[src/rtl/fetch_unit.sv]
// Instruction fetch: one outstanding read at a time, returned word held until decode accepts it.
// Zero-wait memory gives one instruction per 3 cycles; memory stall waits in REQ, decode stall waits in HOLD.
module fetch_unit #(
   parameter int ADDR_W = 32,
   parameter int DATA_W = 32,
   parameter int CNT_W  = 16
) (
   input  logic              clk,
   input  logic              rst,
   input  logic [ADDR_W-1:0] pc_in,
   input  logic              flush,
   output logic              req_valid,
   input  logic              req_ready,
   output logic [ADDR_W-1:0] req_addr,
   input  logic              rsp_valid,
   input  logic [DATA_W-1:0] rsp_data,
   output logic              inst_valid,
   input  logic              inst_ready,
   output logic [DATA_W-1:0] inst_data,
   output logic [ADDR_W-1:0] inst_pc,
   output logic              pc_advance,
   output logic [CNT_W-1:0]  fetch_count
);

   localparam logic [1:0] IDLE = 2'd0;
   localparam logic [1:0] REQ  = 2'd1;
   localparam logic [1:0] WAIT = 2'd2;
   localparam logic [1:0] HOLD = 2'd3;

   logic [1:0]        state;
   logic [ADDR_W-1:0] pc_q;
   logic              drop_q;

   assign req_valid  = (state == REQ);
   assign req_addr   = req_valid ? pc_in : '0;
   assign pc_advance = (state == HOLD) && inst_ready && !flush;

   always_ff @(posedge clk or negedge rst) begin
      if (!rst) begin
         state       <= IDLE;
         pc_q        <= '0;
         drop_q      <= 1'b0;
         inst_valid  <= 1'b0;
         inst_data   <= '0;
         inst_pc     <= '0;
         fetch_count <= '0;
      end else begin
         case (state)
            IDLE: state <= REQ;
            REQ: begin
               // A flush here needs no action: req_addr already follows the redirected pc_in.
               if (req_ready) begin
                  pc_q  <= pc_in;
                  state <= WAIT;
               end
            end
            WAIT: begin
               if (rsp_valid) begin
                  if (drop_q || flush) begin
                     drop_q <= 1'b0;
                     state  <= REQ;
                  end else begin
                     inst_data  <= rsp_data;
                     inst_pc    <= pc_q;
                     inst_valid <= 1'b1;
                     state      <= HOLD;
                  end
               end else if (flush) begin
                  // Response still owed by memory; remember to throw it away.
                  drop_q <= 1'b1;
               end
            end
            HOLD: begin
               if (flush || inst_ready) begin
                  inst_valid <= 1'b0;
                  state      <= REQ;
               end
               if (pc_advance) fetch_count <= fetch_count + CNT_W'(1);
            end
            default: state <= IDLE;
         endcase
      end
   end

endmodule

[config.mk]
export PLATFORM = ihp-sg13g2
export DESIGN_NAME = fetch_unit
export DESIGN_NICKNAME = d
export VERILOG_FILES = /design/src/rtl/fetch_unit.sv
export SDC_FILE = /design/constraint.sdc
export NUM_CORES = 1
export LEC_CHECK = 0
export BUFFER_PORTS_ARGS = -buffer_cell sg13g2_buf_4
export CORE_MARGIN = 30
export CORE_UTILIZATION = 50
export CTS_CLUSTER_SIZE = 8
export DETAILED_ROUTE_END_ITERATION = 6
export GPL_TIMING_DRIVEN = 0
export PLACE_DENSITY_LB_ADDON = 0.08
export SLEW_MARGIN = 20
export SYNTH_ARGS = -nofsm -noshare
export SYNTH_HDL_FRONTEND = slang
export SYNTH_SLANG_ARGS = --single-unit
[constraint.sdc]
create_clock -name clk -period 1.5 [get_ports clk]
set_clock_uncertainty 0.1 [all_clocks]
set_input_delay 0.075 -clock clk [delete_from_list [all_inputs] [get_ports clk]]
set_output_delay 0.075 -clock clk [all_outputs]
set_load 0.01 [all_outputs]
==> metrics.txt, run 1 <==
status finished with violations; failing checks max-fanout violations; Final setup viols 0; # rows 34; final worst-path cycle share 94.7%; total negative slack 0 ns; Final Slew Violations 0; Die Height 191 µm; Crit path arrival time between 1 and 1.5 ns; Critical Path RT 1.32 ns; wire length per cell 34.2 µm; reg2reg end inst_data[26]$_DFFE_PN0P_; clock root cell buf_4; critical path startpoint category flip-flop; vias 3721; worst-margin pin slew 0.262 ns; clock latency on the worst-skew pair roughly 0.42 ns; fraction of layout cells with a size suffix above 1 about two fifths; DP HPWL about 17 mm; IO Count 185; FF-to-FF Start state[0]$_DFFE_PN0P_; relative slew slack 89.6%; first-pass GRT wire length 33.3 mm; Core Footprint 16800 µm²; crit end category output port; crit path kind reg -> out; Worst Reg-to-Reg Cells 8; Via density approximately 5.5; P&R area growth vs syn 59.5%; vias in the first global route 4158; die span in x roughly 190 µm; CTS Sinks 116; post-synth cell types 27; Hold EP state[0]$_DFFE_PN0P_; Cells after Synth around 320; Initial Util 51.2%; port bufs ~180; filler instances 505; CTS Buffer Depth 3; Clock H-tree levels 5; synth warn 1; Min-Delay Path Depth 3; hold path start req_ready; R2R Setup Slk 0.08 ns; tap cell count 0; Routability Congestion 0.591; Hold WS between 0.1 and 0.15 ns; initial antenna violation count 0; P per Cell Area 888 nW/µm²; aggregate global-route resource usage 8.34%; Synth Register Bits 116; Nets 736; antenna diode count 0; Tot Pwr 0.0122 W; Final Critical Period 1.42 ns; total CTS buffers 49; Final Hold Vio Count 0; area of the multi-input gates 2700 µm²; max cap viols 0; Avg Cell Area, Syn between 20 and 30 µm²; Reg area 5680 µm²; Pre-Repair DR Iteration Count 4; max-fanout violation count 1; drt drc 0; die area 36600 µm²; maximum fanout along the worst path 8; syn nets 392; CTS clk-pin slew, worst paths around 0.030 ns; post-route ant nets 0; Peak VDD IR roughly 6.3 mV; 1st-iter DRT viols 141; CP startpoint state[0]$_DFFE_PN0P_; Post-Syn Area 8630 µm²; Lkg Pwr ~360 nW; Routed Wire Length 23.1 mm; worst min path class in -> reg; largest net degree at the start of global routing 17; sequential area share after synthesis 65.9%; Max Fclk 0.704 GHz; TritonCTS clock tree done; global route overflow 0
-- state kept, by name, indices dropped and copies added (netlist names) --
name / flops
inst_data: 32
inst_pc: 32
pc_q: 32
fetch_count: 16
state: 2
drop_q: 1
inst_valid: 1
-- cell usage after synthesis (all sizes together) --
cell    number  area, µm²
o21ai        2       18.1
nand4        3       32.7
mux2        96       1740
and3         1       12.7
nor2b        2       18.1
xor2         3       43.5
and4         2       29.0
xnor2       13        189
nor4         1       21.8
nor2         2       14.5
a21oi        4       36.3
or2          1       10.9
buf         16        236
a22oi        2       21.7
nand2        9       68.9
and2        36        327
dfrbpq     116       5680
nand3        6       54.4
inv          2       10.9
nand2b       3       32.7
nor3         2       25.4
-- how the worst max path moves through the flow --
stage / endpoint / slack, ns / depth (start not counted)
after floorplan: fetch_count[12]$_DFFE_PN0P_ / 0.41 / 5
after detailed placement: inst_pc[31]$_DFFE_PN0P_ / -0.23 / 7
after CTS: req_addr[14] / 0.006 / 6
after global placement: pc_q[27]$_DFFE_PN0P_ / 0.24 / 5
after global routing: req_addr[9] / -0.009 / 6
final: req_addr[9] / 0.08 / 6
-- what timing repair did --
action | in CTS | in global routing
endpoints found under the hold margin | 81 | 0
hold buffers | 72 | 0
setup buffers | 0 | 4
gates resized for setup | 15 | 8
setup endpoints to repair | 61 | 30
pin swaps | 0 | 1
-- cell type report --
type,instances,area share (%)
Sequential cell,116,41.3
Inverter,2,0.0791
Buffer,16,1.87
Timing Repair Buffer,293,30.4
Clock buffer,49,6.22
Multi-Input combinational cell,188,19.6
Clock inverter,12,0.475
-- per-layer routing --
layer / track usage (%) / vias up / wire length (µm)
Metal1: - / 1908 / -
Metal2: 20.7 / 1775 / 12500
Metal3: 13.4 / 38 / 10500
Metal4: 0.0485 / 0 / 140
Metal5: 0 / - / 0
-- stage by stage --
stage	util, %	worst slack [ns]	instances	instance area, µm²
final	81.7	0.0797	676	13800
after CTS	81.2	0.00620	671	13700
after floorplan	-	0.405	322	8630
after global routing	81.7	-0.00855	676	13800
after detailed placement	68.5	-0.231	538	11500
after global placement	67.1	0.239	506	11300
-- placed cells by master, fill, tap and decap left out, types with 2 or more instances in the layout --
cell type | netlist | final
buf_4 | 2 | 221
and4_1 | 2 | 2
xor2_1 | 3 | 3
dlygate4sd3_1 | 0 | 72
and2_1 | 36 | 36
nand2_1 | 8 | 8
mux2_1 | 96 | 96
buf_8 | 6 | 26
nor2_1 | 2 | 2
nand3_1 | 6 | 6
o21ai_1 | 2 | 2
a22oi_1 | 2 | 2
xnor2_1 | 13 | 13
buf_2 | 4 | 10
dfrbpq_1 | 116 | 115
buf_1 | 4 | 29
nand2b_1 | 2 | 2
nand4_1 | 3 | 3
a21oi_1 | 4 | 4
inv_1 | 2 | 14
-- logic make-up (layout without fill, tap and decap cells) --
| group | after synthesis | count (layout) | synth area share [%] |
|---|---|---|---|
| buffers and inverters | 18 | 372 | 2.86 |
| AND/OR/NAND/NOR | 68 | 68 | 7.51 |
| XOR/XNOR | 16 | 16 | 2.69 |
| flip-flops | 116 | 116 | 65.9 |
| multiplexers | 96 | 96 | 20.2 |
| AO/OA/AOI/OAI | 8 | 8 | 0.882 |
-- report_power, final --
part | switching, W | internal (W)
clock network | 0.000936 | 0.00160
registers | 0.000468 | 0.00586
logic | 0.00122 | 0.00213
total | 0.00263 | 0.00960
-- critical path: stages, from the launching register on --
cell      delay, ns
dfrbpq_2       0.21
nor2b_2        0.13
buf_8          0.10
buf_2          0.11
buf_8          0.09
and2_1         0.09
buf_4          0.10
No activity file was read; power rests on OpenSTA's default activity.
==> inputs of run 2 (changes only) <==
GPL_TIMING_DRIVEN = default   (was 0)
==> run 2 against run 1 <==
The run still ends with max-fanout violations unresolved. Total power about the same. Critical path depth rose by 8. Register-to-register slack worse by 0.05 ns. Wire length shrank 2.1%. Worst setup slack got worse by 0.054 ns. Utilization shrank 0.15 points. Sequential share of layout area grew 0.076 points. Largest cell class unchanged. Highest routed layer unchanged.
==> metrics.txt, run 2 (synthesis results as in run 1) <==
maximum fanout along the worst path 6 (-2); R2R Setup Slk 0.03 ns (-0.05 ns); Via density 5.43 (-1.3%); CTS clk-pin slew, worst paths 0.03 ns (about the same); Die Height 191 µm (unchanged); failing checks max-fanout violations; clock root cell buf_4; post-route ant nets 0 (unchanged); aggregate global-route resource usage 8.25% (-0.091 points); clock latency on the worst-skew pair 0.42 ns (about the same); crit-path max cell delay 0.21 ns (about the same); CP startpoint state[0]$_DFFE_PN0P_; P per Cell Area 890 nW/µm² (+0.17%); Peak VDD IR 7.13 mV (+13%); CTS Sinks 116 (unchanged); top flop regs inst_data (32), inst_pc (32), pc_q (32); critical path startpoint category flip-flop; Worst Reg-to-Reg Cells 14 (+6); Critical Path RT 1.69 ns (+0.37 ns); Final Hold Vio Count 0 (unchanged); crit end category flip-flop; P&R area growth vs syn 59.2%; crit path to state[0]$_DFFE_PN0P_; vias in the first global route 4094 (-1.5%); DP HPWL 16.1 mm (-2.6%); Nets 748 (+1.6%); port bufs 184 (unchanged); first-pass GRT wire length 32.7 mm (-1.7%); most frequent cells in the layout buf_4, dfrbpq_1, mux2_1; Clock H-tree levels 5 (unchanged); drt drc 0 (unchanged); fraction of layout cells with a size suffix above 1 37.5% (-1.6 points); 1st-iter DRT viols 167 (+18%); Worst path depth 14 (+8); crit-path cells nor2b_2, buf_1, buf_1, buf_1, buf_1, buf_1, buf_1, buf_1, buf_1, buf_1, buf_1, buf_1, buf_1, a22oi_1; max-fanout violation count 1 (unchanged); tap cell count 0 (unchanged); Metal3 WL 10.1 mm (-3.7%); largest net degree at the start of global routing 17 (unchanged); reg2reg end state[0]$_DFFE_PN0P_; Crit path arrival time 1.66 ns (+0.41 ns); most used cell, CP buf_1; Min-Delay Path Depth 3 (unchanged); Routability Congestion 0.583 (-1.3%); Initial Util 51.2% (unchanged); FF-to-FF Start state[0]$_DFFE_PN0P_; Final Critical Period 1.47 ns (+0.0538 ns); crit path kind reg -> reg; die area 36600 µm² (unchanged); vias 3738 (+0.46%); most common cell after layout, fill and taps aside buf_4; worst path bufs/invs 12 (+8); Tot Pwr 0.0122 W (about the same); TritonCTS clock tree done; IO Count 185 (unchanged); CTS Buffer Depth 3 (unchanged); wire length per cell 32.9 µm (-3.8%); Lkg Pwr 353 nW (-2.4%); antenna diode count 0 (unchanged); CP delay by family, top buffers and inverters; RSZ-0062 raised after global routing true; max cap viols 0 (unchanged); post-route setup slack 0.0259 ns (-0.0538 ns); total CTS buffers 49 (unchanged); final worst-path cycle share 98.3% (+3.6 points); Core Footprint 16800 µm² (unchanged); Post-Place Setup Slack 0.201 ns (+0.432 ns); DR WL Metal4 107 µm (-24%); global route overflow 0 (unchanged); die span in x 191 µm (unchanged); Final Slew Violations 0 (unchanged); # rows 34 (unchanged); worst min path class in -> reg; worst-margin pin slew 0.269 ns (+0.00713 ns); Max Fclk 0.678 GHz (-3.6%); relative slew slack 89.3% (-0.28 points); wl on Metal2 12.4 mm (-0.54%); Routed Wire Length 22.6 mm (-2.1%); status finished with violations; Pre-Repair DR Iteration Count 4 (unchanged); Final setup viols 0 (unchanged); Slowest cell on crit path dfrbpq_2; initial antenna violation count 0 (unchanged)
[run 2: changes by cell type in the layout (fill, tap and decap cells not counted), sizes merged]
| cell | previous run | this run |
|---|---|---|
| dlygate4sd3 | 72 | 74 |
| buf | 286 | 296 |
[run 2: worst min path at each step]
stage	start	endpoint	slack, ns
after floorplan	rsp_valid	drop_q$_DFFE_PN0P_	0.05
after global placement	rsp_valid	drop_q$_DFFE_PN0P_	0.14
after detailed placement	rsp_valid	drop_q$_DFFE_PN0P_	0.14
after CTS	rsp_data[31]	inst_data[31]$_DFFE_PN0P_	0.11
after global routing	pc_in[6]	pc_q[6]$_DFFE_PN0P_	0.10
final	rsp_data[0]	inst_data[0]$_DFFE_PN0P_	0.13
[run 2: repair_timing]
| action | CTS | global route |
|---|---|---|
| setup buffers | 0 | 17 |
| hold endpoints to repair | 101 | 0 |
| hold buffers | 74 | 0 |
| pin swaps | 0 | 0 |
| endpoints found under the setup margin | 23 | 23 |
| resized for setup | 5 | 5 |
[run 2: tightest hold or removal path: cells and delay by family]
kind	cells	cell delay [ns]
buffers and inverters	2	0.43
multiplexers	1	0.10
[run 2: area by class of cell]
cell class	count	area [µm²]
Clock buffer	49	856
Clock inverter	12	65.3
Fill cell	551	3110
Inverter	2	10.9
Multi-Input combinational cell	188	2700
Sequential cell	116	5680
Timing Repair Buffer	321	4420
[run 2: per-stage QoR]
step / TNS [ns] / cell area, µm² / util (%) / hold WS (ns) / instances
6_report: 0 / 13700 / 81.6 / 0.126 / 688
2_1_floorplan: 0 / 8630 / - / 0.0469 / 322
5_1_grt: -0.236 / 13700 / 81.6 / 0.103 / 688
4_1_cts: 0 / 13600 / 80.7 / 0.112 / 671
3_3_place_gp: 0 / 11500 / 68.0 / 0.142 / 536
3_5_place_dp: 0 / 11500 / 68.0 / 0.145 / 536
[run 2: power breakdown]
part / switching (W) / internal [W]
registers: 0.000476 / 0.00586
clock network: 0.000927 / 0.00160
logic: 0.00122 / 0.00213
[run 2: layer usage]
| layer | GRT usage [%] | part of all wire [%] | vias up |
|---|---|---|---|
| Metal4 | 0 | 0.47 | 0 |
| Metal5 | 0 | 0 | - |
| Metal1 | - | - | 1932 |
| Metal3 | 13.1 | 45 | 34 |
| Metal2 | 20.6 | 55 | 1772 |
==> inputs of run 3 (changes only) <==
REMOVE_ABC_BUFFERS = 1   (was default)
==> run 3 against run 2 <==
The run still ends with max-fanout violations unresolved. Critical path depth decreased by 8. Total power decreased by 0.67%. Final cell count decreased by 2.2%. Non-clock buffer count decreased by 15. Sequential share of layout area increased by 0.27 points. Sequential cell count unchanged. Largest cell class unchanged. Highest routed layer unchanged.
==> metrics.txt, run 3 (synthesis results as in run 1) <==
RSZ-0062 raised after global routing true; Peak VDD IR 8.10 mV (+14%); maximum fanout along the worst path 7 (+1); crit end category output port; most common cell after layout, fill and taps aside buf_4; drt drc 0 (unchanged); vias in the first global route 4134 (+0.98%); relative slew slack 88.2% (-1.1 points); wire length per cell 32.3 µm (-1.8%); port bufs 184 (unchanged); CTS Sinks 116 (unchanged); P&R area growth vs syn 58.2%; IO Count 185 (unchanged); hold path start req_ready; die area 36600 µm² (unchanged); Pre-Repair DR Iteration Count 4 (unchanged); Critical Path RT 1.32 ns (-0.37 ns); failing checks max-fanout violations; crit path kind reg -> out; initial antenna violation count 0 (unchanged); Clock H-tree levels 5 (unchanged); global route overflow 0 (unchanged); post-route ant nets 0 (unchanged); 1st-iter DRT viols 95 (-43%); max-fanout violation count 1 (unchanged); CTS Buffer Depth 3 (unchanged); die span in x 191 µm (unchanged); Routed Wire Length 21.8 mm (-3.9%); placed cell areas 11500 µm² (unchanged); tap cell count 0 (unchanged); final worst-path cycle share 95.2% (-3.1 points); Nets 733 (-2.0%); # rows 34 (unchanged); vias 3543 (-5.2%); Crit path arrival time 1.25 ns (-0.41 ns); max cap viols 0 (unchanged); status finished with violations; Final Critical Period 1.43 ns (-0.0465 ns); Final setup viols 0 (unchanged); top flop regs inst_data (32), inst_pc (32), pc_q (32); largest net degree at the start of global routing 17 (unchanged); Die Height 191 µm (unchanged); Final Hold Vio Count 0 (unchanged); Final Slew Violations 0 (unchanged); CTS clk-pin slew, worst paths 0.04 ns (about the same); Initial Util 51.2% (unchanged); Max Fclk 0.700 GHz (+3.3%); clock root cell buf_4; aggregate global-route resource usage 7.93% (-0.32 points); TritonCTS clock tree done; Via density 5.26 (-3.1%); clock latency on the worst-skew pair 0.42 ns (about the same); antenna diode count 0 (unchanged); Core Footprint 16800 µm² (unchanged); Routability Congestion 0.584 (+0.12%); total CTS buffers 49 (unchanged); most frequent cells in the layout buf_4, dfrbpq_1, mux2_1; worst-margin pin slew 0.296 ns (+0.0272 ns); worst min path class in -> reg; FF-to-FF Start state[1]$_DFFE_PN0P_; critical path startpoint category flip-flop; DP HPWL 15.9 mm (-1.5%); Lkg Pwr 362 nW (+2.5%); CP startpoint state[0]$_DFFE_PN0P_; Finished Core Util 81.0% (-0.53 points); final instance area 13600 µm² (-0.65%); fraction of layout cells with a size suffix above 1 38.5% (+0.98 points); Hold WS 0.115 ns (-0.0107 ns); first-pass GRT wire length 31.7 mm (-3.2%); P per Cell Area 890 nW/µm² (about the same)
## run 3: cell count changes in the layout (fill, tap and decap cells not counted), sizes merged
cell         delta
buf            -13
dlygate4sd3     -2
## run 3: path summary, 6_finish.rpt
check | end | slack [ns] | depth (start not counted)
setup / recovery | req_addr[1] | 0.07 | 6
max in group asynchronous | fetch_count[9]$_DFFE_PN0P_ | 0.67 | 4
hold reg to reg | fetch_count[15]$_DFFE_PN0P_ | 0.19 | 1
setup reg to reg | inst_data[25]$_DFFE_PN0P_ | 0.16 | 5
min in group asynchronous | inst_pc[25]$_DFFE_PN0P_ | 0.14 | 2
hold / removal | state[0]$_DFFE_PN0P_ | 0.12 | 3
## run 3: stage by stage
stage / total power (W) / instances / setup WS, ns / setup TNS, ns
2_1_floorplan: 0.00752 / 306 / -0.928 / -76.34
3_3_place_gp: 0.00933 / 535 / 0.212 / 0
3_5_place_dp: 0.00939 / 535 / 0.152 / 0
4_1_cts: 0.0121 / 670 / 0.00299 / 0
5_1_grt: 0.0127 / 673 / -0.00730 / -0.0249
6_report: 0.0121 / 673 / 0.0724 / 0
## run 3: area by class of cell
class	count	area (µm²)
sequential	116	5680
fill	533	3200
clock inverter	12	65.3
timing repair buffer	306	4330
inverter	2	10.9
multi-input combinational	188	2700
clock buffer	49	856
## run 3: per-layer routing
metal | track usage (%) | routed length (µm) | share of wire, % | up-vias
Metal1 | - | - | - | 1902
Metal2 | 18.6 | 11400 | 52 | 1625
Metal3 | 13.6 | 10300 | 47 | 16
Metal4 | 0 | 58 | 0.27 | 0
Metal5 | 0 | 0 | 0 | -
## run 3: timing repair
action,4_1_cts,5_1_grt
setup buffers,2,3
gates resized for setup,7,6
endpoints found under the hold margin,106,0
endpoints found under the setup margin,32,30
hold buffers,72,0
## run 3: power breakdown
part | switching, W | internal [W]
sequential | 0.000467 | 0.00586
clock | 0.000919 | 0.00160
combinational | 0.00119 | 0.00210
## run 3: worst max-delay path, cell delays in order, from the launching register on
cell	delay, ns
dfrbpq_2	0.21
nor2b_2	0.13
buf_8	0.10
buf_2	0.08
buf_2	0.11
and2_1	0.11
buf_4	0.10
